===== src/rtl/swerv_types.sv =====
// Shared LSU types: stage packet and DMA size codes.
// Used by the LSU packet pipeline and its stages.
package swerv_types;

  typedef struct packed {
    logic valid;
    logic load;
    logic store;
    logic by;
    logic half;
    logic word;
    logic dma;
    logic unsign;
  } lsu_pkt_t;

  localparam logic [2:0] SZ_BYTE = 3'd0;
  localparam logic [2:0] SZ_HALF = 3'd1;
  localparam logic [2:0] SZ_WORD = 3'd2;

endpackage


===== src/rtl/lsu_pipe_stage.sv =====
// One LSU pipe stage: packet plus address register.
// Hold keeps contents, kill drops non-DMA valids.
module lsu_pipe_stage
  import swerv_types::*;
(
  input  logic        clk,
  input  logic        rst,
  input  logic        hold,
  input  logic        kill,
  input  lsu_pkt_t    pkt_in,
  input  logic [31:0] addr_in,
  output lsu_pkt_t    pkt,
  output logic [31:0] addr
);

  lsu_pkt_t    pkt_nxt;
  logic [31:0] addr_nxt;

  // Pick held or incoming contents, then apply flush kill
  always_comb begin
    pkt_nxt  = hold ? pkt  : pkt_in;
    addr_nxt = hold ? addr : addr_in;
    if (kill && !pkt_nxt.dma)
      pkt_nxt.valid = 1'b0;
  end

  // Stage register with asynchronous clear
  always_ff @(posedge clk or posedge rst) begin
    if (rst) begin
      pkt  <= '0;
      addr <= '0;
    end else begin
      pkt  <= pkt_nxt;
      addr <= addr_nxt;
    end
  end

endmodule


===== src/rtl/lsu_pkt_pipe.sv =====
// LSU packet pipeline dc1..dc5 with DMA injection,
// freeze and flush, plus dc2 region decode.
module lsu_pkt_pipe
  import swerv_types::*;
#(
  parameter logic [31:0] DCCM_BASE = 32'hF004_0000,
  parameter logic [31:0] DCCM_SIZE = 32'h0001_0000,
  parameter logic [31:0] PIC_BASE  = 32'hF00C_0000,
  parameter logic [31:0] PIC_SIZE  = 32'h0000_8000
) (
  input  logic        clk,
  input  logic        rst,
  input  lsu_pkt_t    lsu_p,
  input  logic [31:0] lsu_addr_d,
  input  logic        dma_dccm_req,
  input  logic [31:0] dma_mem_addr,
  input  logic [2:0]  dma_mem_sz,
  input  logic        dma_mem_write,
  input  logic        lsu_freeze_dc3,
  input  logic        dec_tlu_flush_lower_wb,
  output logic        dma_dccm_ready,
  output logic        lsu_stall_d,
  output lsu_pkt_t    lsu_pkt_dc1,
  output lsu_pkt_t    lsu_pkt_dc2,
  output lsu_pkt_t    lsu_pkt_dc3,
  output lsu_pkt_t    lsu_pkt_dc4,
  output lsu_pkt_t    lsu_pkt_dc5,
  output logic [31:0] lsu_addr_dc1,
  output logic [31:0] lsu_addr_dc2,
  output logic [31:0] lsu_addr_dc3,
  output logic [31:0] lsu_addr_dc4,
  output logic [31:0] lsu_addr_dc5,
  output logic        addr_in_dccm_dc2,
  output logic        addr_in_pic_dc2,
  output logic        lsu_idle_any
);

  localparam int DW = $clog2(DCCM_SIZE);
  localparam int PW = $clog2(PIC_SIZE);

  logic        frz;
  logic        flush;
  lsu_pkt_t    dma_pkt;
  lsu_pkt_t    src_pkt;
  logic [31:0] src_addr;
  lsu_pkt_t    dc4_in;

  assign frz   = lsu_freeze_dc3;
  assign flush = dec_tlu_flush_lower_wb;

  assign dma_dccm_ready = dma_dccm_req & ~lsu_p.valid
                        & ~frz & ~flush;
  assign lsu_stall_d    = frz;

  // Build the DMA packet from the request attributes
  always_comb begin
    dma_pkt       = '0;
    dma_pkt.valid = 1'b1;
    dma_pkt.dma   = 1'b1;
    dma_pkt.store = dma_mem_write;
    dma_pkt.load  = ~dma_mem_write;
    dma_pkt.by    = (dma_mem_sz == SZ_BYTE);
    dma_pkt.half  = (dma_mem_sz == SZ_HALF);
    dma_pkt.word  = (dma_mem_sz >= SZ_WORD);
  end

  // Stage-1 source: decode first, DMA when decode is idle
  always_comb begin
    src_pkt  = '0;
    src_addr = lsu_addr_d;
    if (dma_dccm_ready) begin
      src_pkt  = dma_pkt;
      src_addr = dma_mem_addr;
    end else if (lsu_p.valid && !flush) begin
      src_pkt  = lsu_p;
    end
  end

  // Freeze drops a bubble into dc4 behind the held dc3
  assign dc4_in = frz ? '0 : lsu_pkt_dc3;

  lsu_pipe_stage u_dc1 (
    .clk(clk), .rst(rst),
    .hold(frz), .kill(flush),
    .pkt_in(src_pkt), .addr_in(src_addr),
    .pkt(lsu_pkt_dc1), .addr(lsu_addr_dc1)
  );

  lsu_pipe_stage u_dc2 (
    .clk(clk), .rst(rst),
    .hold(frz), .kill(flush),
    .pkt_in(lsu_pkt_dc1), .addr_in(lsu_addr_dc1),
    .pkt(lsu_pkt_dc2), .addr(lsu_addr_dc2)
  );

  lsu_pipe_stage u_dc3 (
    .clk(clk), .rst(rst),
    .hold(frz), .kill(flush),
    .pkt_in(lsu_pkt_dc2), .addr_in(lsu_addr_dc2),
    .pkt(lsu_pkt_dc3), .addr(lsu_addr_dc3)
  );

  lsu_pipe_stage u_dc4 (
    .clk(clk), .rst(rst),
    .hold(1'b0), .kill(flush),
    .pkt_in(dc4_in), .addr_in(lsu_addr_dc3),
    .pkt(lsu_pkt_dc4), .addr(lsu_addr_dc4)
  );

  lsu_pipe_stage u_dc5 (
    .clk(clk), .rst(rst),
    .hold(1'b0), .kill(1'b0),
    .pkt_in(lsu_pkt_dc4), .addr_in(lsu_addr_dc4),
    .pkt(lsu_pkt_dc5), .addr(lsu_addr_dc5)
  );

  assign addr_in_dccm_dc2 = lsu_pkt_dc2.valid
    & (lsu_addr_dc2[31:DW] == DCCM_BASE[31:DW]);
  assign addr_in_pic_dc2  = lsu_pkt_dc2.valid
    & (lsu_addr_dc2[31:PW] == PIC_BASE[31:PW]);

  assign lsu_idle_any = ~(lsu_pkt_dc1.valid | lsu_pkt_dc2.valid
                        | lsu_pkt_dc3.valid | lsu_pkt_dc4.valid
                        | lsu_pkt_dc5.valid);

  // Overlapping regions are a broken configuration
  a_no_overlap: assert property (@(posedge clk) disable iff (rst)
    !(addr_in_dccm_dc2 && addr_in_pic_dc2));

endmodule


===== config.mk =====
export PLATFORM = ihp-sg13g2
export DESIGN_NAME = lsu_pkt_pipe
export DESIGN_NICKNAME = d
export VERILOG_FILES = /design/src/rtl/swerv_types.sv /design/src/rtl/lsu_pipe_stage.sv /design/src/rtl/lsu_pkt_pipe.sv
export SDC_FILE = /design/constraint.sdc
export NUM_CORES = 1
export LEC_CHECK = 0
export BUFFER_PORTS_ARGS = -buffer_cell sg13g2_buf_4
export CAP_MARGIN = 20
export CORE_ASPECT_RATIO = 0.6
export CORE_MARGIN = 22
export CORE_UTILIZATION = 43
export DETAILED_ROUTE_END_ITERATION = 16
export PLACE_DENSITY = 0.72
export SYNTH_ARGS = -nofsm -noshare
export SYNTH_HDL_FRONTEND = slang
export SYNTH_SLANG_ARGS = --single-unit

===== constraint.sdc =====
create_clock -name clk -period 6 [get_ports clk]
set_input_delay 0.3 -clock clk [delete_from_list [all_inputs] [get_ports clk]]
set_output_delay 0.3 -clock clk [all_outputs]
set_load 0.1 [all_outputs]

=== Yosys cells after proc, flatten, opt, wreduce, memory -nomap -nowiden ===
Cells that the tools add are included.
Widths: inputs -> output; s select.

* Bits in registers: 200
* Word-level logic and storage cells: 88
* Output and inout port bits: 205
* Input port bits: 81

* Eq/ne operators: 6
* Muxes and demuxes: 11
* Bitwise logic cells: 14
* Magnitude comparators: 1
* Reduce and logical (&&, ||, !) cells: 11

{| class="wikitable"
|+ Operators with widths
! kind !! count
|-
| $mux 8 || 6
|-
| $mux 32 || 1
|-
| $eq 17x17->1 const B || 1
|-
| $eq 16x16->1 const B || 1
|-
| $ne 2x1->1 const B || 3
|-
| $and 1x1->1 || 5
|-
| $logic_and 1x1->1 || 5
|-
| $logic_not 1->1 || 5
|-
| $not 1->1 || 5
|-
| $mux 1 || 4
|-
| $or 1x1->1 || 4
|-
| $eq 3x1->1 const B || 1
|-
| $ge 3x2->1 const B || 1
|-
| $logic_not 3->1 || 1
|}

=== Depth between registers and ports, before layout ===
Gate-level depths: netlist (run 1).

* Depth after elaboration: 9
* Gate-level depth with buffers: 7
* Gate-level depth less buffers: 4

=== Modules after synthesis ===
Synthesis (run 1) repeated with hierarchy kept, for this count alone.

* Cell total of the unflattened synthesis: 531
* Area, all modules: 15799.8 um^2

{| class="wikitable"
|+ Modules (own cells, without submodules)
! module !! instances !! cells an instance !! sequential area each (um^2) !! area an instance (um^2)
|-
| lsu_pipe_stage || 5 || 90 || 1959.6 || 2943.0
|-
| lsu_pkt_pipe || 1 || 81 || 0.0 || 1085.0
|}

=== Worst setup path after synthesis (run 1) ===
Ideal clock, no wire load.

* Path kind: flip-flop to output port
* From: reg u_dc2.pkt[7] (netlist name)
* To: out addr_in_pic_dc2
* Buffers on the path: 0
* Data arrival time: 2.077 ns
* Required time: 5.700 ns
* Slack: 3.623 ns
* Stages on the path, launching flop included: 4
* Path through: dfrbpq_1 -> and4_1 -> nand3_1 -> nor4_1

* Cells in the longest elaborated chain, start to end: 1

{| class="wikitable"
|+ RTL lines
! element !! line !! source
|-
| start, declared || lsu_pipe_stage.sv:12 || <nowiki>output lsu_pkt_t pkt,</nowiki>
|-
| start signal, assigned || lsu_pipe_stage.sv:33 || <nowiki>pkt <= pkt_nxt;</nowiki>
|-
| $and 1x1->1 || lsu_pkt_pipe.sv:120 || <nowiki>& (lsu_addr_dc2[31:PW] == PIC_BASE[31:PW]);</nowiki>
|-
| end, declared || lsu_pkt_pipe.sv:34 || <nowiki>output logic addr_in_pic_dc2,</nowiki>
|}

No other way between the ends.

==> results_dict.tcl, run 1 <==
set metrics [dict create \
    seq_power_share_pct 48.0 \
    num_antenna_cells 0 \
    hold_buffers 0 \
    use_metal4_pct 0 \
    syn_nets 553 \
    final.setup.tns_ps 0 \
    drtPass1Iterations 4 \
    n_fill_cell 1335 \
    ff_latch_area_um2 9800 \
    grt_usage_pct 8.47 \
    io_buffer_count 285 \
    fin_crit_sh_pct 29.2 \
    yosysWarningCount 1 \
    synth_cell_type_count 27 \
    syn-cell-area_um2 12900 \
    critPathLaunchType "input pin" \
    skew_ps 5.04 \
    multi_input_area_um2 2760 \
    synth_top_area_share_pct 75.9 \
    worst_pin_slew_ps 314 \
    final_core_util_pct 63.6 \
    cts_setup_buffers 0 \
    hold_violations 0 \
    worst_hold_path_type "in -> reg" \
    worst_ep_required_time_ps 6180 \
    vias 4956 \
    die_h_um 178 \
    cts_htree_levels 5 \
    top_usage_layer "Metal2" \
    clkLatencyLatePin_ps 360 \
    period_needed_ps 1750 \
    core_area_um2 29500 \
    clock.fmax_mhz 570 \
    ant_nets 0 \
    placed_area_um2 17200 \
    avgSynthCellArea_um2 27.4 \
    internal_power_mw 3.13 \
    pwr-share-clk_pct 26.7 \
    gp_congestion 0.620 \
    grt_pass1_vias 5531 \
    drive_above_1_share_pct 39.7 \
    failed_checks "fanout limit" \
    maxCapViolCount 0 \
    num_tap_cells 0 \
    drc 0 \
    end_kind "asynchronous set/reset pin" \
    synth_seq_cells 200 \
    drv_slew 0 \
    synth_mux_area_share_pct 9.98 \
    hpwl_um 25500 \
    final_area_um2 18800 \
    p_switching_mw 1.32 \
    cts.clk_slew.worst_paths_ps 30 \
    drv_fanout 1 \
    cts_resized 0 \
    fin_cells 854 \
    synth_comb_area_leader "multiplexers" \
    synth-compound-area-share_pct 4.71 \
    wirelength_um 31100 \
    clk_path_buf_depth 3 \
    path_class "in -> async" \
    yosys.area.top_type "dfrbpq_1" \
    whs_ps 103 \
    syn_to_final_growth_pct 45.4 \
    cts.sinks 200 \
    drt_iter0_drc 167 \
    nets 929 \
    grt_pass1_wl_um 45600 \
    syn_inst 472 \
    maxSlewHeadroom_pct 87.5 \
    synth-seq-area-share_pct 75.9 \
    row_count 35 \
    grt_max_degree 17 \
    rsz0062_at_grt "false" \
    crit_fanout 8 \
    antenna_found_initial 0 \
    placed_cells 797 \
    die_width_um 268 \
    use_metal2_pct 21.3 \
    synthTopCellsByArea "dfrbpq_1 (76%), mux2_1 (10%), nand2_1 (4.1%)" \
    outcome "complete, but fails checks" \
    ir_drop_mv 2.37 \
    crit_arrival_ps 1940 \
    synth_xor_area_share_pct 0 \
    die_area_um2 47700 \
    cts_tree "built" \
    io-pin-count 286 \
    setup_viol 0 \
    cts_made_buffers 49 \
    power_leakage_nw 863 \
    wire_per_inst_um 36.4 \
    power_switching_share_pct 29.7 \
    viasPerCell 5.80 \
    initial_core_util_pct 43.7 \
    synthSimpleGateAreaFrac_pct 6.70 \
    comb_power_share_pct 25.3 \
    use_metal3_pct 13.5 \
    cts_root_buffer "buf_8" \
    grt.overflow.total 0 \
    p_per_area_nw_per_um2 237 \
]
## cells in the mapped netlist
cell type / count
buf_4: 3
a21o_1: 1
a21oi_2: 1
a221oi_1: 2
nand4_1: 1
nand2_1: 73
and3_2: 1
and4_1: 1
nor4_2: 1
nor2_1: 6
nor2b_1: 8
buf_1: 5
inv_4: 1
nand3_1: 4
nor2_2: 1
a21oi_1: 7
nor4_1: 2
o21ai_1: 12
buf_2: 12
dfrbpq_1: 200
mux2_1: 71
nand2b_1: 4
nor3_1: 4
a22oi_1: 35
and2_1: 2
inv_1: 10
buf_8: 4
## sequential cells by signal, summed over array words and instances (netlist names)
signal and cells:
u_dc3.addr 32, u_dc5.addr 32, u_dc2.pkt 8, u_dc1.pkt 8, u_dc5.pkt 8, u_dc2.addr 32
u_dc4.pkt 8, u_dc3.pkt 8, u_dc4.addr 32, u_dc1.addr 32
## worst max-delay path: stages
cell	delay, ps
buf_4	60
inv_1	120
buf_1	160
buf_1	170
buf_1	180
buf_1	220
buf_1	230
buf_1	240
buf_1	250
## metrics by stage
step | power (mW) | worst slack (ps)
finish | 4.46 | 4250
global placement | 3.28 | 3940
CTS | 4.48 | 4190
detailed placement | 3.29 | 3840
floorplan | 2.95 | 2100
global route | 4.57 | 4070
## cells by family after synthesis
| logic type | after synthesis |
|---|---|
| AND/OR/NAND/NOR | 108 |
| flip-flops | 200 |
| buffers and inverters | 35 |
| multiplexers | 71 |
| AO/OA/AOI/OAI | 58 |
## cells in the final DEF, fill, tap and decap left out
cell and n:
nor2b_1 8, nor2_1 6, buf_1 64, and3_2 1, nor2_2 1, nand2_1 73
nor4_2 1, a21oi_2 1, nor4_1 2, inv_1 18, inv_4 1, buf_4 285
o21ai_1 12, and2_1 2, and4_1 1, nor3_1 4, dfrbpq_1 200, a21o_1 1
buf_16 16, nand3_1 4, buf_8 33, nand4_1 1, a22oi_1 35, a221oi_1 2
a21oi_1 7, mux2_1 71, nand2b_1 4
## metal layers
| metal | share of wire (%) | wire (um) | vias up |
|---|---|---|---|
| Metal1 | - | - | 2555 |
| Metal3 | 44 | 13600 | 42 |
| Metal5 | 0 | 0 | - |
| Metal4 | 0.80 | 250 | 0 |
| Metal2 | 55 | 17200 | 2359 |
## power by group through the flow
stage | sequential (mW) | clock [mW] | combinational, mW
6_report | 2.14 | 1.19 | 1.13
5_1_grt | 2.16 | 1.25 | 1.16
4_1_cts | 2.14 | 1.20 | 1.14
3_5_place_dp | 2.16 | 0 | 1.13
3_3_place_gp | 2.15 | 0 | 1.13
2_1_floorplan | 2.84 | 0 | 0.106
## cell type report
class                   count  area share [%]
flip-flops and latches    200            52.2
repair buffers            349            24.5
multi-input cells         237            14.7
clock buffers              49            8.01
inverters                  11           0.348
clock inverters             8           0.232
## path summary, 6_finish.rpt
check / cells past startpoint / slack (ps) / to / from
hold reg to reg: 0 / 200 / u_dc5.addr[18] / u_dc4.addr[18]
setup reg to reg: 2 / 5420 / u_dc3.pkt[7] / u_dc3.pkt[1]
setup / recovery: 9 / 4250 / u_dc4.addr[3] / rst
min in group asynchronous: 2 / 250 / u_dc5.addr[18] / rst
hold / removal: 3 / 100 / u_dc1.addr[26] / lsu_addr_d[26]
max in group clk: 4 / 4320 / addr_in_dccm_dc2 / u_dc2.addr[20]
(Power assumes the default switching activity.)
==> run 2, diff against run 1 <==
ABC_AREA = 1   (was default)
PLACE_DENSITY = 0.74   (was 0.72)
clock period = 1.5 ns   (was 6 ns; I/O delays follow)
==> run 2 against run 1 <==
  * The flow still finishes with violations (fanout limit)
  * Clock power grew to 4.1 times the previous value
  * Core utilization rose by 3.4 points
  * First-iteration DRC count up 110%
  * Setup slack got worse by 4200 ps
  * Die area increased by 5.0%
  * Final cell count rose by 31%
  * Non-clock buffer count is 102 higher
  * Sequential cell count is the same
  * Count of clock-buffer cells in the layout stayed put
  * Sequential power grew to 3.9 times the previous value
  * Combinational power grew to 3.6 times the previous value
  * Hold slack worse by 75 ps
  * Largest cell class unchanged
==> results_dict.tcl, run 2 <==
set metrics [dict create \
    outcome "complete, but fails checks" \
    failed_checks "fanout limit" \
    drv_slew 0 \
    reg2reg_setup_slack_ps 550 \
    clk_path_buf_depth 3 \
    metal2_length_um 19500 \
    core_area_um2 31400 \
    crit_arrival_ps 1670 \
    syn_nets 732 \
    wirelength_um 36400 \
    grt_pass1_vias 6686 \
    cts_made_buffers 49 \
    ant_nets 0 \
    yosysWarningCount 1 \
    synthTopCellsByArea "dfrbpq_1 (71%), nand2_1 (6.2%), nand3_1 (3.8%)" \
    path_class "in -> reg" \
    synth-seq-area-share_pct 71.4 \
    final.setup.tns_ps 0 \
    maxSlewHeadroom_pct 90.1 \
    clkLatencyLatePin_ps 370 \
    drc 0 \
    avgSynthCellArea_um2 21.1 \
    cts_setup_buffers 0 \
    synth_xor_area_share_pct 0 \
    worst_hold_path_type "in -> reg" \
    synth_seq_cells 200 \
    synth_common_cells "dfrbpq_1 (200), nand2_1 (117), nand3_1 (58), nor2b_1 (56), nor2_1 (45)" \
    grt_usage_pct 9.62 \
    hold_end "u_dc1.addr[18]" \
    io_buffer_count 285 \
    post-synth-top-count-cell "dfrbpq_1" \
    power_leakage_nw 865 \
    die_h_um 182 \
    final_area_um2 21000 \
    cts_tree "built" \
    die_width_um 275 \
    wire_per_inst_um 32.4 \
    placed_area_um2 18100 \
    gp_congestion 0.605 \
    antenna_found_initial 0 \
    cts.clk_slew.worst_paths_ps 30 \
    cts.sinks 200 \
    syn_to_final_growth_pct 53.0 \
    syn_inst 651 \
    drv_fanout 1 \
    viasPerCell 5.55 \
    reg2regPathDepth 4 \
    drive_above_1_share_pct 30.8 \
    io-pin-count 286 \
    num_antenna_cells 0 \
    p_per_area_nw_per_um2 816 \
    row_count 36 \
    synth_cell_type_count 19 \
    ir_drop_mv 10.3 \
    hpwl_um 27900 \
    nets 1197 \
    worst_pin_slew_ps 249 \
    vias 6226 \
    grt.overflow.total 0 \
    syn-cell-area_um2 13700 \
    end_kind "register" \
    synth_top_area_share_pct 71.4 \
    synthSimpleGateAreaFrac_pct 16.9 \
    grt_max_degree 17 \
    synth_mux_area_share_pct 2.64 \
    cts_htree_levels 5 \
    skew_ps 8.37 \
    synth_comb_area_leader "simple AND/OR/NAND/NOR gates" \
    cts_root_buffer "buf_8" \
    rsz0062_at_grt "false" \
    critPathLaunchType "input pin" \
    setup_viol 0 \
    initial_core_util_pct 43.8 \
    min-delay-start "lsu_addr_d[18]" \
    yosys.area.top_type "dfrbpq_1" \
    ys.flop_type "dfrbpq_1" \
    fin_crit_sh_pct 95.1 \
    period_needed_ps 1430 \
    worst_ep_required_time_ps 1740 \
    layout_common_cells "buf_4 (286), dfrbpq_1 (200), nand2_1 (117)" \
    drtPass1Iterations 5 \
    grt_pass1_wl_um 54200 \
    regToRegEndpoint "u_dc1.addr[10]" \
    n_fill_cell 1383 \
    mostFrequentLayoutCell "buf_4" \
    die_area_um2 50100 \
    clock.fmax_mhz 701 \
    synth-compound-area-share_pct 4.43 \
    hold_violations 0 \
    wl_metal3_um 16300 \
    hold_path_depth 4 \
    crit_fanout 6 \
    r2r-start "u_dc1.addr[10]" \
    drt_iter0_drc 345 \
    num_tap_cells 0 \
    maxCapViolCount 0 \
    dr_wl_metal4_um 584 \
]
run 2: cells by family after synthesis:
logic type / Yosys count
flip-flops: 200
buffers and inverters: 77
multiplexers: 20
AO/OA/AOI/OAI: 67
AND/OR/NAND/NOR: 287
run 2: critical path, stage by stage:
cell           delay (ps)
dlygate4sd3_1         360
buf_4                 100
inv_1                  40
nor2_2                110
nand3_1                90
dlygate4sd3_1         400
a21oi_1               100
dlygate4sd3_1         400
run 2: final cells by class:
cell class	instances	area, um^2	share of cell area, %
inverters	40	223	1.06
clock buffers	49	1500	7.17
flip-flops and latches	200	9800	46.7
repair buffers	451	6120	29.1
clock inverters	8	43.5	0.207
multi-input cells	374	3300	15.7
run 2: worst max path at each step:
stage	start	depth (start not counted)	slack, ps	end
floorplan	u_dc2.addr[18]	4	-270	addr_in_dccm_dc2
detailed placement	lsu_freeze_dc3	7	290	u_dc3.addr[23]
global route	dma_dccm_req	11	5	u_dc1.addr[30]
CTS	dma_dccm_req	9	9	u_dc1.addr[19]
global placement	lsu_freeze_dc3	7	360	u_dc3.addr[26]
finish	dma_dccm_req	8	70	u_dc1.pkt[5]
run 2: what timing repair did:
action,in CTS,in global routing
hold endpoints to repair,44,1
setup endpoints to repair,0,7
gates resized for setup,0,2
hold buffers,79,1
run 2: where the power goes:
part           switching (mW)  internal, mW  total, mW
registers               0.291          7.95       8.24
clock network            1.65          3.18       4.84
logic                    2.91          1.13       4.04
run 2: routing by layer:
layer / GRT usage, % / part of all wire [%] / vias to the layer above
Metal5: 0 / 0 / -
Metal4: 0 / 1.6 / 0
Metal3: 15.6 / 45 / 112
Metal2: 23.8 / 54 / 2909
Metal1: - / - / 3205
run 2: stage by stage:
step / utilization [%] / worst slack [ps] / power [mW] / hold WS, ps / instances
after CTS: 66.9 / 9.04 / 17.2 / 4.79 / 1121
after global placement: 57.8 / 363 / 12.1 / 197 / 985
after detailed placement: 57.8 / 286 / 12.2 / 198 / 985
final: 66.9 / 73.2 / 17.1 / 28.1 / 1122
after floorplan: - / -266 / 10.9 / 181 / 651
after global routing: 66.9 / 4.58 / 17.6 / 18.8 / 1122
